<file path="config.mk">
export PLATFORM = asap7
export DESIGN_NAME = note_step_sequencer
export DESIGN_NICKNAME = d
export VERILOG_FILES = /design/src/rtl/synth_seq_pkg.sv /design/src/rtl/seq_tick_prescaler.sv /design/src/rtl/note_step_sequencer.sv
export SDC_FILE = /design/constraint.sdc
export NUM_CORES = 1
export LEC_CHECK = 0
export BUFFER_PORTS_ARGS = -buffer_cell BUFx3_ASAP7_75t_R
export CORE_MARGIN = 1.5
export CORE_UTILIZATION = 55
export CORNER = BC
export DETAILED_ROUTE_END_ITERATION = 12
export GPL_TIMING_DRIVEN = 0
export PLACE_DENSITY = 0.75
export SYNTH_ARGS = -nofsm -noshare
export SYNTH_HDL_FRONTEND = slang
export SYNTH_HIERARCHICAL = 1
export SYNTH_MINIMUM_KEEP_SIZE = 0
export SYNTH_SLANG_ARGS = --single-unit
</file>
<file path="constraint.sdc">
# times in ps, capacitances in fF
create_clock -name clk -period 740 [get_ports clk]
set_input_delay 37 -clock clk [delete_from_list [all_inputs] [get_ports clk]]
set_output_delay 37 -clock clk [all_outputs]
set_load 0.5 [all_outputs]
</file>
<file path="src/rtl/synth_seq_pkg.sv">
// Shared definitions for the note step sequencer: note codes, FSM states,
// default timing parameters and the note-code to one-hot decode.
package synth_seq_pkg;

    localparam logic [3:0] NOTE_REST = 4'h0;
    localparam logic [3:0] NOTE_C    = 4'h8;
    localparam logic [3:0] NOTE_D    = 4'h9;
    localparam logic [3:0] NOTE_E    = 4'hA;
    localparam logic [3:0] NOTE_F    = 4'hB;
    localparam logic [3:0] NOTE_G    = 4'hC;
    localparam logic [3:0] NOTE_A    = 4'hD;
    localparam logic [3:0] NOTE_B    = 4'hE;
    localparam logic [3:0] NOTE_C2   = 4'hF;

    localparam int TICK_DIV_DEFAULT  = 50000;
    localparam int GAP_TICKS_DEFAULT = 2;

    typedef enum logic {
        IDLE = 1'b0,
        PLAY = 1'b1
    } seq_state_e;

    // bit3 marks a sounding note, bits 2:0 select which of the 8 synth keys
    function automatic logic [7:0] note_decode(input logic [3:0] code);
        note_decode = code[3] ? (8'h01 << code[2:0]) : 8'h00;
    endfunction

endpackage

</file>
<file path="src/rtl/seq_tick_prescaler.sv">
// Divides clk down to a 1-cycle tick every TICK_DIV enabled cycles.
// clear restarts the count so a fresh step begins on a full tick period.
module seq_tick_prescaler #(
    parameter int TICK_DIV = 50000
) (
    input  logic clk,
    input  logic rst_n,
    input  logic clear_i,
    input  logic enable_i,
    output logic tick_o
);

    localparam int              CntW   = (TICK_DIV > 1) ? $clog2(TICK_DIV) : 1;
    localparam logic [CntW-1:0] CntMax = CntW'(TICK_DIV - 1);

    logic [CntW-1:0] cnt_q;
    logic [CntW-1:0] cnt_d;
    logic            wrap;

    assign wrap   = enable_i && (cnt_q == CntMax);
    assign tick_o = wrap && !clear_i;

    // next count: clear wins, otherwise wrap at the top or advance while enabled
    always_comb begin
        cnt_d = cnt_q;
        if (clear_i) begin
            cnt_d = '0;
        end else if (wrap) begin
            cnt_d = '0;
        end else if (enable_i) begin
            cnt_d = cnt_q + CntW'(1);
        end
    end

    // count register
    always_ff @(posedge clk or negedge rst_n) begin
        if (!rst_n) begin
            cnt_q <= '0;
        end else begin
            cnt_q <= cnt_d;
        end
    end

endmodule

</file>
<file path="src/rtl/note_step_sequencer.sv">
// Plays up to 16 stored note codes, one per tempo period, onto the synth's
// one-hot note input, with a silent gap at the end of each step so repeated
// notes produce a fresh rising edge.
module note_step_sequencer
    import synth_seq_pkg::*;
#(
    parameter int TICK_DIV  = TICK_DIV_DEFAULT,
    parameter int GAP_TICKS = GAP_TICKS_DEFAULT
) (
    input  logic       clk,
    input  logic       rst_n,
    input  logic       wr_en_i,
    input  logic [3:0] wr_addr_i,
    input  logic [3:0] wr_data_i,
    input  logic       start_i,
    input  logic       stop_i,
    input  logic       loop_en_i,
    input  logic [7:0] tempo_i,
    input  logic [3:0] len_i,
    output logic [7:0] note_out_o,
    output logic [3:0] step_idx_o,
    output logic       playing_o,
    output logic       step_strobe_o,
    output logic       done_o
);

    localparam logic [8:0] GapW = 9'(GAP_TICKS);

    seq_state_e state_q, state_d;
    logic [3:0] step_q, step_d;
    logic [7:0] tick_cnt_q, tick_cnt_d;
    logic [7:0] period_q, period_d;
    logic [7:0] note_q, note_d;
    logic       strobe_q, strobe_d;
    logic       done_q, done_d;
    logic [3:0] mem_q [16];

    logic       tick;
    logic       start_go;
    logic       stop_go;
    logic       step_end;
    logic       audible;
    logic [7:0] tempo_eff;

    assign start_go  = start_i && !stop_i;
    assign stop_go   = stop_i && (state_q == PLAY);
    assign tempo_eff = (tempo_i == 8'd0) ? 8'd1 : tempo_i;
    assign step_end  = (state_q == PLAY) && tick && (tick_cnt_q == period_q - 8'd1);

    seq_tick_prescaler #(
        .TICK_DIV (TICK_DIV)
    ) u_prescaler (
        .clk      (clk),
        .rst_n    (rst_n),
        .clear_i  (start_go),
        .enable_i (state_q == PLAY),
        .tick_o   (tick)
    );

    // sequencing decisions: stop, then (re)start, then end of step, then tick count
    always_comb begin
        state_d    = state_q;
        step_d     = step_q;
        tick_cnt_d = tick_cnt_q;
        period_d   = period_q;
        strobe_d   = 1'b0;
        done_d     = 1'b0;
        if (stop_go) begin
            state_d = IDLE;
        end else if (start_go) begin
            state_d    = PLAY;
            step_d     = 4'd0;
            tick_cnt_d = 8'd0;
            period_d   = tempo_eff;
            strobe_d   = 1'b1;
        end else if (step_end) begin
            tick_cnt_d = 8'd0;
            if (step_q >= len_i) begin
                if (loop_en_i) begin
                    step_d   = 4'd0;
                    period_d = tempo_eff;
                    strobe_d = 1'b1;
                end else begin
                    state_d = IDLE;
                    done_d  = 1'b1;
                end
            end else begin
                step_d   = step_q + 4'd1;
                period_d = tempo_eff;
                strobe_d = 1'b1;
            end
        end else if ((state_q == PLAY) && tick) begin
            tick_cnt_d = tick_cnt_q + 8'd1;
        end
    end

    // note for the coming cycle: sound unless in the trailing gap of a long enough step
    always_comb begin
        audible = ({1'b0, period_d} <= GapW) ||
                  (({1'b0, tick_cnt_d} + GapW) < {1'b0, period_d});
        note_d  = 8'h00;
        if ((state_d == PLAY) && audible) begin
            note_d = note_decode(mem_q[step_d]);
        end
    end

    // sequencer state and registered outputs
    always_ff @(posedge clk or negedge rst_n) begin
        if (!rst_n) begin
            state_q    <= IDLE;
            step_q     <= 4'd0;
            tick_cnt_q <= 8'd0;
            period_q   <= 8'd0;
            note_q     <= 8'h00;
            strobe_q   <= 1'b0;
            done_q     <= 1'b0;
        end else begin
            state_q    <= state_d;
            step_q     <= step_d;
            tick_cnt_q <= tick_cnt_d;
            period_q   <= period_d;
            note_q     <= note_d;
            strobe_q   <= strobe_d;
            done_q     <= done_d;
        end
    end

    // pattern memory, writable at any time and cleared to rests on reset
    always_ff @(posedge clk or negedge rst_n) begin
        if (!rst_n) begin
            for (int i = 0; i < 16; i++) begin
                mem_q[i] <= NOTE_REST;
            end
        end else if (wr_en_i) begin
            mem_q[wr_addr_i] <= wr_data_i;
        end
    end

    assign note_out_o    = note_q;
    assign step_idx_o    = step_q;
    assign playing_o     = (state_q == PLAY);
    assign step_strobe_o = strobe_q;
    assign done_o        = done_q;

endmodule

</file>
### Word-level counts from Yosys, hierarchy flattened

Index checks and enable logic that the tools add are counted.
Widths: inputs -> output; s select.

| storage, ports and cells | value |
|---|---|
| register bits after elaboration | 111 |
| input port bits | 26 |
| output and inout port bits | 15 |
| logic and storage cells | 94 |

| operators by class | value |
|---|---|
| $add $sub $neg | 5 |
| magnitude comparators | 6 |
| eq/ne operators | 2 |
| shift operators | 1 |
| multiplexer cells | 41 |
| bitwise gates (word level) | 2 |
| reduce and logical (&&, ||, !) cells | 13 |

Operators with widths:

| cell | count |
|---|---|
| $mux 8 | 12 |
| $bwmux 64 | 1 |
| $mux 16 | 3 |
| $mux 4 | 8 |
| $add 16x1->16 const B | 1 |
| $bmux 4 s4 | 1 |
| $demux 4 s4 | 1 |
| $eq 16x16->1 const B | 1 |
| $mux 1 | 15 |
| $ge 5x5->1 const B | 2 |
| $not 4->5 | 2 |
| $add 8x2->9 const B | 1 |
| $lt 9x8->1 | 1 |
| $add 8x1->8 const B | 1 |
| $eq 8x8->1 | 1 |
| $le 8x2->1 const B | 1 |
| $logic_and 1x1->1 | 8 |
| $logic_not 8->1 | 1 |
| $shl 1x3->8 const A | 1 |
| $sub 8x1->8 const B | 1 |
| $lt 5x1->1 const B | 1 |
| $add 4x1->4 const B | 1 |
| $ge 4x4->1 | 1 |
| $reduce_bool 3->1 | 1 |
| 2 further kinds | 3 |

### Depth between registers and ports, before layout

Gate-level depths: netlist of run 1.

| logic depth | value |
|---|---|
| word-level depth | 16 |
| mapped depth | 20 |
| mapped depth without buffers | 18 |

### By module

The synthesis of run 1 kept the hierarchy.

Modules (own cells, without submodules):

| module | times used | cells each | area each (um^2) | seq. area each (um^2) |
|---|---|---|---|---|
| note_step_sequencer | 1 | 629 | 88.821 | 36.013 |
| seq_tick_prescaler | 1 | 88 | 13.239 | 6.065 |

### Worst setup path after synthesis of run 1

OpenSTA, ideal clock, no wires.

| timing path | value |
|---|---|
| kind | input to register |
| start | in stop_i |
| end | reg note_q[7], in the netlist note_out_o[7] |
| library setup time | 14.9 ps |
| data arrival time | 446.7 ps |
| required time | 725.1 ps |
| path slack | 278.4 ps |
| stages | 18 |
| buffers on the path | 2 |
| path through | INVx1 > NAND2x1 > BUFx2 > INVx1 > OR4x1 > INVx1 > AND5x1 > OA211x2 > NAND2x1 > OR4x1 > OAI21x1 > AND2x2 > INVx2 > BUFx2 > OA211x2 > OR3x1 > NAND2x1 > AND4x2 |

| between the ends | value |
|---|---|
| word-level cells in the longest chain between the ends | 16 |
| elaborated cells on any way between the ends | 32 |
| those cells by class | add/sub: 1; order compare: 2; shift: 1; mux: 18; bitwise: 1; reduce/logical: 9 |

Ends and longest elaborated chain:

| element | line | source |
|---|---|---|
| start, declared | note_step_sequencer.sv:16 | `input logic stop_i,` |
| $logic_not 1->1 (*) | note_step_sequencer.sv:45 | `assign start_go = start_i && !stop_i;` |
| $logic_and 1x1->1 (*) | note_step_sequencer.sv:45 |  |
| named net start_go | note_step_sequencer.sv:39 | `logic start_go;` |
| $logic_not 1->1 (*) | seq_tick_prescaler.sv:21 | `assign tick_o = wrap && !clear_i;` |
| $logic_and 1x1->1 (*) | seq_tick_prescaler.sv:21 |  |
| named net tick | note_step_sequencer.sv:38 | `logic tick;` |
| $logic_and 1x1->1 (*) (2 in a row) | note_step_sequencer.sv:48 | `assign step_end = (state_q == PLAY) && tick && (tick_cnt_q == period_q - 8'd1);` |
| $mux 4 (*) | note_step_sequencer.sv:76 | `end else if (step_end) begin` |
| [2 not listed] | n/a |  |
| named net step_d[1] | note_step_sequencer.sv:30 | `logic [3:0] step_q, step_d;` |
| $not 4->5 (not written as such) (*) | note_step_sequencer.sv:103 | `note_d = note_decode(mem_q[step_d]);` |
| $bmux 4 s4 (*) | note_step_sequencer.sv:103 |  |
| $mux 4 (not written as such) (*) (2 in a row) | note_step_sequencer.sv:103 |  |
| $shl 1x3->8 | synth_seq_pkg.sv:25 | `note_decode = code[3] ? (8'h01 << code[2:0]) : 8'h00;` |
| $mux 8 (*) | synth_seq_pkg.sv:25 |  |
| $mux 8 (*) | note_step_sequencer.sv:102 | `if ((state_d == PLAY) && audible) begin` |
| named net note_d[7] | note_step_sequencer.sv:33 | `logic [7:0] note_q, note_d;` |
| end signal, assigned | note_step_sequencer.sv:122 | `note_q <= note_d;` |
| end, declared | note_step_sequencer.sv:33 |  |

The timed path passes the listed nets; every way through them passes the cells marked *. The select of a mux whose other input is x is not followed.
A chain may end at the register's enable or synchronous reset.

### Final worst setup path of run 1

| timing path | value |
|---|---|
| start | reg state_q, in the netlist playing_o |
| end | reg note_q[6], in the netlist note_out_o[6] |

| between the ends | value |
|---|---|
| word-level cells in the longest chain between the ends | 14 |
| elaborated cells on any way between the ends | 32 |
| those cells by class | add/sub: 1; order compare: 2; shift: 1; mux: 20; bitwise: 1; reduce/logical: 7 |

Ends and longest elaborated chain:

| element | line | source |
|---|---|---|
| start, declared | note_step_sequencer.sv:29 | `seq_state_e state_q, state_d;` |
| start signal, assigned | note_step_sequencer.sv:118 | `state_q <= state_d;` |
| $logic_and 1x1->1 (*) | seq_tick_prescaler.sv:20 | `assign wrap = enable_i && (cnt_q == CntMax);` |
| $logic_and 1x1->1 (*) | seq_tick_prescaler.sv:21 |  |
| named net tick | note_step_sequencer.sv:38 |  |
| $logic_and 1x1->1 (*) (2 in a row) | note_step_sequencer.sv:48 |  |
| $mux 4 (*) | note_step_sequencer.sv:76 |  |
| $mux 4 (*) | note_step_sequencer.sv:70 | `end else if (start_go) begin` |
| $mux 4 (*) | note_step_sequencer.sv:68 | `if (stop_go) begin` |
| named net step_d[1] | note_step_sequencer.sv:30 |  |
| $not 4->5 (not written as such) (*) | note_step_sequencer.sv:103 |  |
| $bmux 4 s4 (*) | note_step_sequencer.sv:103 |  |
| $mux 4 (not written as such) (*) (2 in a row) | note_step_sequencer.sv:103 |  |
| $shl 1x3->8 | synth_seq_pkg.sv:25 |  |
| $mux 8 (*) | synth_seq_pkg.sv:25 |  |
| $mux 8 (*) | note_step_sequencer.sv:102 |  |
| named net note_d[6] | note_step_sequencer.sv:33 |  |

Marks and branches as above.

==> metrics.yaml, run 1 <==
grt:
  grt_util_all_layers: 0.09509
  grt.overflow.total: 0
  grt_first_pass_wirelength_um: 3489
  grt_max_degree: 60
  first_global_vias: 6973
sta:
  clock.fmax_mhz: 1906
  final_hold_viol_count: 3
  rsz0062_at_grt: "no"
  fin_crit_sh: 0.7091
  maxSlewHeadroom: 0.5379
  final-setup-viol-count: 0
  skew_ps: 5.356
  period_needed_ps: 524.7
  tns_ps: 0
  drv_slew: 0
  worstMarginPinSlew_ps: 147.9
  hold_slack_ps: -1.375
synth:
  synthTopCellsByCount: "111 x DFFASRHQNx1, 65 x AND3x1, 65 x NAND2x1"
  netlist_area_um2: 102.1
  synth_cell_type_count: 49
  synth_top_area_share: 0.4123
  synth_cells: 717
  yosysMostFrequentCell: "DFFASRHQNx1"
  syn_avg_cell_area_um2: 0.1423
  synth_top_cell_by_area: "DFFASRHQNx1"
  synth.area.top_cells: "DFFASRHQNx1 41%, AND3x1 5.6%, NAND2x1 5.6%"
  yosys_register_bits: 111
  ys_async_sr_fraction: 1.000
  yosys_warnings: 33
  synth-seq-area-share: 0.4123
  synth_flop_cell: "DFFASRHQNx1"
route:
  drc_errors: 0
  wl_m3_um: 1095
  drt-total-wl_um: 2182
  highest_layer: "M5"
  drt_iter0_markers: 249
  drt-m2-wl_um: 808
  wl_per_cell_um: 2.215
  vias_per_cell: 7.658
  m4WireLength_um: 233
  first_pass_iters: 4
  antenna_left: 0
  vias: 7543
run:
  cap_violations: 0
setup_path:
  critPathRequiredTime_ps: 779
  path_buf_inv: 6
  crit_fanout: 10
  cpPeakStageDelay_ps: 43
  slowest_stage: "DFFASRHQNx1"
  critPathTopFamily: "simple AND/OR/NAND/NOR gates"
  end_kind: "flop"
  rrSetupSlack_ps: 215
  critPathArrivalTime_ps: 564
  worstPathCellList: "BUFx3 > INVx2 > INVx1 > OR3x1 > OR4x1 > INVx1 > AND5x1 > OA211x2 > NAND2x1 > OR4x1 > OAI21x1 > AND2x2 > INVx2 > BUFx2 > AOI211x1 > OA33x2 > AND2x2 > AND3x1 > AND3x2"
  critPathLaunchType: "flop"
  worstSetupPathType: "flop to flop"
placement:
  place_hpwl_um: 1652
  gp_congestion: 0.6044
  dpl-instance-area_um2: 113.4
  portBuffers: 38
outcome:
  status: "finished, violations left"
  violations: "hold timing"
die:
  die_area_um2: 276.3
  num_rows: 50
  die_h_um: 16.62
  start_util: 0.5556
  die_x_um: 16.62
  boundaryPins: 41
  coreArea_um2: 183.7
clock_tree:
  cts_made_buffers: 9
  cts_root_buf: "BUFx4"
  holdBufCountCts: 1
  clock-sinks: 111
  clkTransAtPathRegs_ps: 23
  cts_resized: 0
  cts_max_level: 3
  cts_tree: "built"
  clock_latency_ps: 53
  clk_path_buf_depth: 2
  cts_setup_buffers: 0
power:
  p_leak_nw: 59.58
  cellPowerDensity_nw_per_um2: 5570
  vdd.ir_drop.worst_mv: 1.595
final_layout:
  fin_area_um2: 115.6
  syn_to_final_growth_pct: 13.27
  n_antenna_cell: 0
  drive_gt1_frac: 0.2927
  layout.nets: 906
min_path:
  hold_class: "primary input to asynchronous set/reset pin"
[where the power goes]
part | internal [mW] | switching (mW)
Combinational | 0.124 | 0.116
Clock | 0.0456 | 0.0808
Sequential | 0.240 | 0.0368
Total | 0.410 | 0.234
[cell usage in the layout (no fill, tap or decap), drive strengths merged, types with 3 or more instances in the layout]
cell type / instances
OA33: 6
AO221: 4
AND5: 10
OA211: 14
OA31: 4
AOI21: 7
AO21: 53
AOI211: 21
NOR3: 6
INV: 62
OR2: 7
AND3: 69
XNOR2: 14
OR4: 21
OAI21: 9
AND2: 24
OR5: 9
NOR2: 39
AO31: 3
OA21: 54
AO32: 3
TIEHI: 111
DFFASRHQN: 111
OR3: 36
XOR2: 5
BUF: 97
AND4: 7
NAND2: 66
[layout make-up]
type | instances | area, um2
plain buffers | 43 | 3.572
clock buffers | 11 | 1.225
clock inverters | 5 | 0.6998
fillers | 969 | 68.10
inverters | 58 | 2.624
multi-input cells | 503 | 53.70
flip-flops and latches | 111 | 42.08
well taps | 100 | 2.916
tie cells | 111 | 4.855
repair buffers | 43 | 3.937
[final timing paths]
kind,to,start,cells after the start
setup / recovery,note_out_o[6]$_DFF_PN0_,playing_o$_DFF_PN0_,19
hold / removal,mem_q[29]$_DFFE_PN0P_,rst_n,1
setup reg to reg,note_out_o[6]$_DFF_PN0_,playing_o$_DFF_PN0_,19
hold reg to reg,mem_q[31]$_DFFE_PN0P_,mem_q[31]$_DFFE_PN0P_,2
max in group asynchronous,u_prescaler/cnt_q[14]$_DFFE_PN0P_,rst_n,2
min in group clk,period_q[3]$_DFF_PN0_,tempo_i[3],4
[sequential cells by signal (all words and copies together) (netlist names)]
register	flops
tick_cnt_q	8
u_prescaler/cnt_q	16
step_strobe_o	1
done_o	1
step_idx_o	4
note_out_o	8
period_q	8
mem_q	64
playing_o	1
[stage by stage]
stage	setup slack (ps)	util	power, mW	hold WS (ps)	instances
final	215.3	0.6293	0.6439	-1.375	985
after global placement	207.2	0.6155	0.5156	47.53	964
after detailed placement	199.8	0.6172	0.5201	47.68	965
after global routing	203.0	0.6293	0.6641	1.065	985
after CTS	222.2	0.6281	0.6427	0.2689	982
after floorplan	278.4	-	0.4795	20.10	826
[layer usage]
layer / vias to the layer above / GRT usage
M2: 4221 / 0.2272
M1: 2772 / -
M7: - / 0
M5: 0 / 0.02130
M4: 45 / 0.01723
M6: 0 / 0
M3: 505 / 0.1957
[kinds of logic (layout without fill, tap and decap cells)]
| kind of cell | after synthesis | after routing | synth area share |
|---|---|---|---|
| AND/OR/NAND/NOR | 296 | 296 | 0.2741 |
| AO/OA/AOI/OAI | 188 | 188 | 0.2220 |
| flip-flops | 111 | 111 | 0.4123 |
| buffers and inverters | 101 | 160 | 0.06071 |
| XOR/XNOR | 19 | 19 | 0.03000 |
| other | 2 | 111 | 0.0008571 |
Note: power is estimated with default switching activity, not from simulation.
==> run 2: changes to the inputs <==
==> constraint.sdc (replaced) <==
# times in ps, capacitances in fF
create_clock -name clk -period 490 [get_ports clk]
set_input_delay 24.5 -clock clk [delete_from_list [all_inputs] [get_ports clk]]
set_output_delay 24.5 -clock clk [all_outputs]
set_load 0.5 [all_outputs]
==> run 2 against run 1 <==
The flow still finishes with violations (hold timing); global-route usage is essentially flat; critical path depth shrank 2; power grew 52%; fmax grew 8.7%; register-to-register slack lost 210 ps; utilization grew 0.51 points; non-clock buffer count grew 8; die area is the same; critical endpoint is now note_out_o[1]$_DFF_PN0_; largest cell class unchanged.
==> metrics.yaml, run 2 (synthesized netlist as in run 1, its figures left out) <==
route:
  vias_per_cell: 7.739  # was 7.658
  drt-m2-wl_um: 807  # was 808 um
  wl_m3_um: 1103  # was 1095 um
  drc_errors: 0  # unchanged
  antenna_left: 0  # unchanged
  drt_iter0_markers: 216  # was 249
  vias: 7685  # was 7,543
  wl_per_cell_um: 2.208  # was 2.215 um
  m4WireLength_um: 244  # was 233 um
  first_pass_iters: 4  # unchanged
  drt-total-wl_um: 2193  # was 2182 um
placement:
  gp_congestion: 0.6044  # unchanged
  dp_cells: 965  # unchanged
  dp_slack_ps: -37.71  # was 199.8 ps
  portBuffers: 38  # unchanged
  place_hpwl_um: 1652  # unchanged
final_layout:
  layout.nets: 914  # was 906
  final_cell_mix: "111 x DFFASRHQNx1, 111 x TIEHIx1, 65 x AND3x1"  # was 111 x DFFASRHQNx1, 111 x TIEHIx1, 65 x NAND2x1, 65 x AND3x1, 54 x OA21x2
  syn_to_final_growth_pct: 14.19  # was 13.27%
  reg_top3: "mem_q (64), u_prescaler/cnt_q (16)"  # unchanged
  largest_register_ffs: 64  # unchanged
  final_core_util: 0.6344  # was 0.6293
  n_antenna_cell: 0  # unchanged
  final-seq-area_um2: 42.08  # unchanged
  layout.cells.non_filler: 993  # was 985
  n_fill_cell: 970  # was 969
  multiInputGateArea_um2: 53.76  # was 53.70 um2
  regMostFlops: "mem_q"  # unchanged
  drive_gt1_frac: 0.3024  # was 0.2927
sta:
  maxSlewHeadroom: 0.5423  # was 0.5379
  period_needed_ps: 482.6  # was 524.7 ps
  fin_crit_sh: 0.9849  # was 0.7091
  tns_ps: 0  # unchanged
  final-setup-viol-count: 0  # unchanged
  drv_slew: 0  # unchanged
  worst_slack_ps: 7.380  # was 215.3 ps
  final_hold_viol_count: 3  # unchanged
  clock.fmax_mhz: 2072  # was 1906 MHz
  hold_slack_ps: -1.173  # was -1.375 ps
  worstMarginPinSlew_ps: 146.5  # was 147.9 ps
  skew_ps: 5.645  # was 5.356 ps
  rsz0062_at_grt: "no"  # unchanged
die:
  num_rows: 50  # unchanged
  boundaryPins: 41  # unchanged
  die_h_um: 16.62  # unchanged
  die_area_um2: 276.3  # unchanged
  coreArea_um2: 183.7  # unchanged
  start_util: 0.5556  # unchanged
  die_x_um: 16.62  # unchanged
setup_path:
  rrSetupSlack_ps: 7  # was 215 ps
  critPathRequiredTime_ps: 527  # was 779 ps
  worstSetupPathType: "flop to flop"  # unchanged
  path_depth: 17  # was 19
  critPathTopFamily: "simple AND/OR/NAND/NOR gates"  # unchanged
  r2r-start: "u_prescaler/cnt_q[2]$_DFFE_PN0P_"  # was playing_o$_DFF_PN0_
  crit_fanout: 10  # unchanged
  reg2reg_depth: 17  # was 19
  critPathLaunchType: "flop"  # unchanged
  regToRegEndpoint: "note_out_o[1]$_DFF_PN0_"  # was note_out_o[6]$_DFF_PN0_
  cpPeakStageDelay_ps: 53  # was 43 ps
  path_buf_inv: 3  # was 6
  slowest_stage: "DFFASRHQNx1"  # unchanged
  end_kind: "flop"  # unchanged
  worstPathCellList: "OR4x2 > OR4x1 > OR4x1 > INVx2 > AND5x1 > OA211x2 > AND2x4 > AO32x2 > NAND2x2 > AO21x1 > BUFx3 > BUFx6f > AO21x1 > OA211x2 > OR3x1 > NAND2x1 > AND4x2"  # was BUFx3 > INVx2 > INVx1 > OR3x1 > OR4x1 > INVx1 > AND5x1 > OA211x2 > NAND2x1 > OR4x1 > OAI21x1 > AND2x2 > INVx2 > BUFx2 > AOI211x1 > OA33x2 > AND2x2 > AND3x1 > AND3x2
  critPathArrivalTime_ps: 520  # was 564 ps
power:
  p_leak_nw: 60.74  # was 59.58 nW
  power_uw: 976.0  # was 643.9 uW
  vdd.ir_drop.worst_mv: 2.413  # was 1.595 mV
  cellPowerDensity_nw_per_um2: 8375  # was 5570 nW/um2
clock_tree:
  cts_made_buffers: 9  # unchanged
  clk_path_buf_depth: 2  # unchanged
  clock_latency_ps: 53  # about the same
  cts_tree: "built"  # unchanged
  cts_root_buf: "BUFx4"  # unchanged
  cts_max_level: 3  # unchanged
  clkTransAtPathRegs_ps: 26  # was 23 ps
  clock-sinks: 111  # unchanged
grt:
  grt_max_degree: 60  # unchanged
  grt.overflow.total: 0  # unchanged
  grt_first_pass_wirelength_um: 3499  # was 3489 um
  first_global_vias: 6995  # was 6,973
  grt_util_all_layers: 0.09526  # was 0.09509
outcome:
  status: "finished, violations left"  # unchanged
  violations: "hold timing"  # unchanged
run:
  cap_violations: 0  # unchanged
min_path:
  hold_class: "primary input to asynchronous set/reset pin"  # unchanged
-- run 2: cell count changes in the layout (fill, tap and decap cells not counted), sizes merged --
cell	delta
BUF	+8
-- run 2: timing repair --
action                                  in CTS  in global routing
pin swaps                                    1                  1
hold buffers                                 6                  3
setup buffers                                1                  2
gates resized for setup                      4                  9
endpoints found under the setup margin       8                  8
endpoints found under the hold margin       77                  3
-- run 2: layer usage --
layer,GRT usage,share of wire,up-vias
M7,0,0,-
M6,0,0,0
M5,0.02043,0.017,0
M4,0.01723,0.11,40
M3,0.1965,0.50,552
M2,0.2280,0.37,4305
M1,-,-,2788
-- run 2: worst max-delay path by stage --
stage / start / endpoint
finish: u_prescaler/cnt_q[2]$_DFFE_PN0P_ / note_out_o[1]$_DFF_PN0_
global route: u_prescaler/cnt_q[2]$_DFFE_PN0P_ / note_out_o[1]$_DFF_PN0_
CTS: playing_o$_DFF_PN0_ / note_out_o[1]$_DFF_PN0_
detailed placement: stop_i / note_out_o[6]$_DFF_PN0_
global placement: stop_i / note_out_o[6]$_DFF_PN0_
floorplan: playing_o$_DFF_PN0_ / note_out_o[7]$_DFF_PN0_
-- run 2: cell type report --
type	count	share of cell area
Multi-Input combinational cell	503	0.4613
Sequential cell	111	0.3611
Tie cell	111	0.04166
Timing Repair Buffer	51	0.03916
Buffer	43	0.03215
Tap cell	100	0.02502
Inverter	58	0.02315
Clock buffer	11	0.01051
Clock inverter	5	0.006005
-- run 2: power by group --
group / leakage, nW / switching [mW] / total (mW) / internal (mW)
Sequential: 12.7 / 0.0557 / 0.418 / 0.363
Combinational: 46.7 / 0.178 / 0.366 / 0.189
Clock: 1.33 / 0.122 / 0.191 / 0.0689
-- run 2: through the flow --
stage / hold WS (ps) / instance area, um2
6_report: -1.173 / 116.5
5_1_grt: 0.08071 / 116.5
4_1_cts: 0.2995 / 115.9
3_5_place_dp: 44.84 / 113.4
3_3_place_gp: 44.74 / 113.1
2_1_floorplan: 7.597 / 106.8
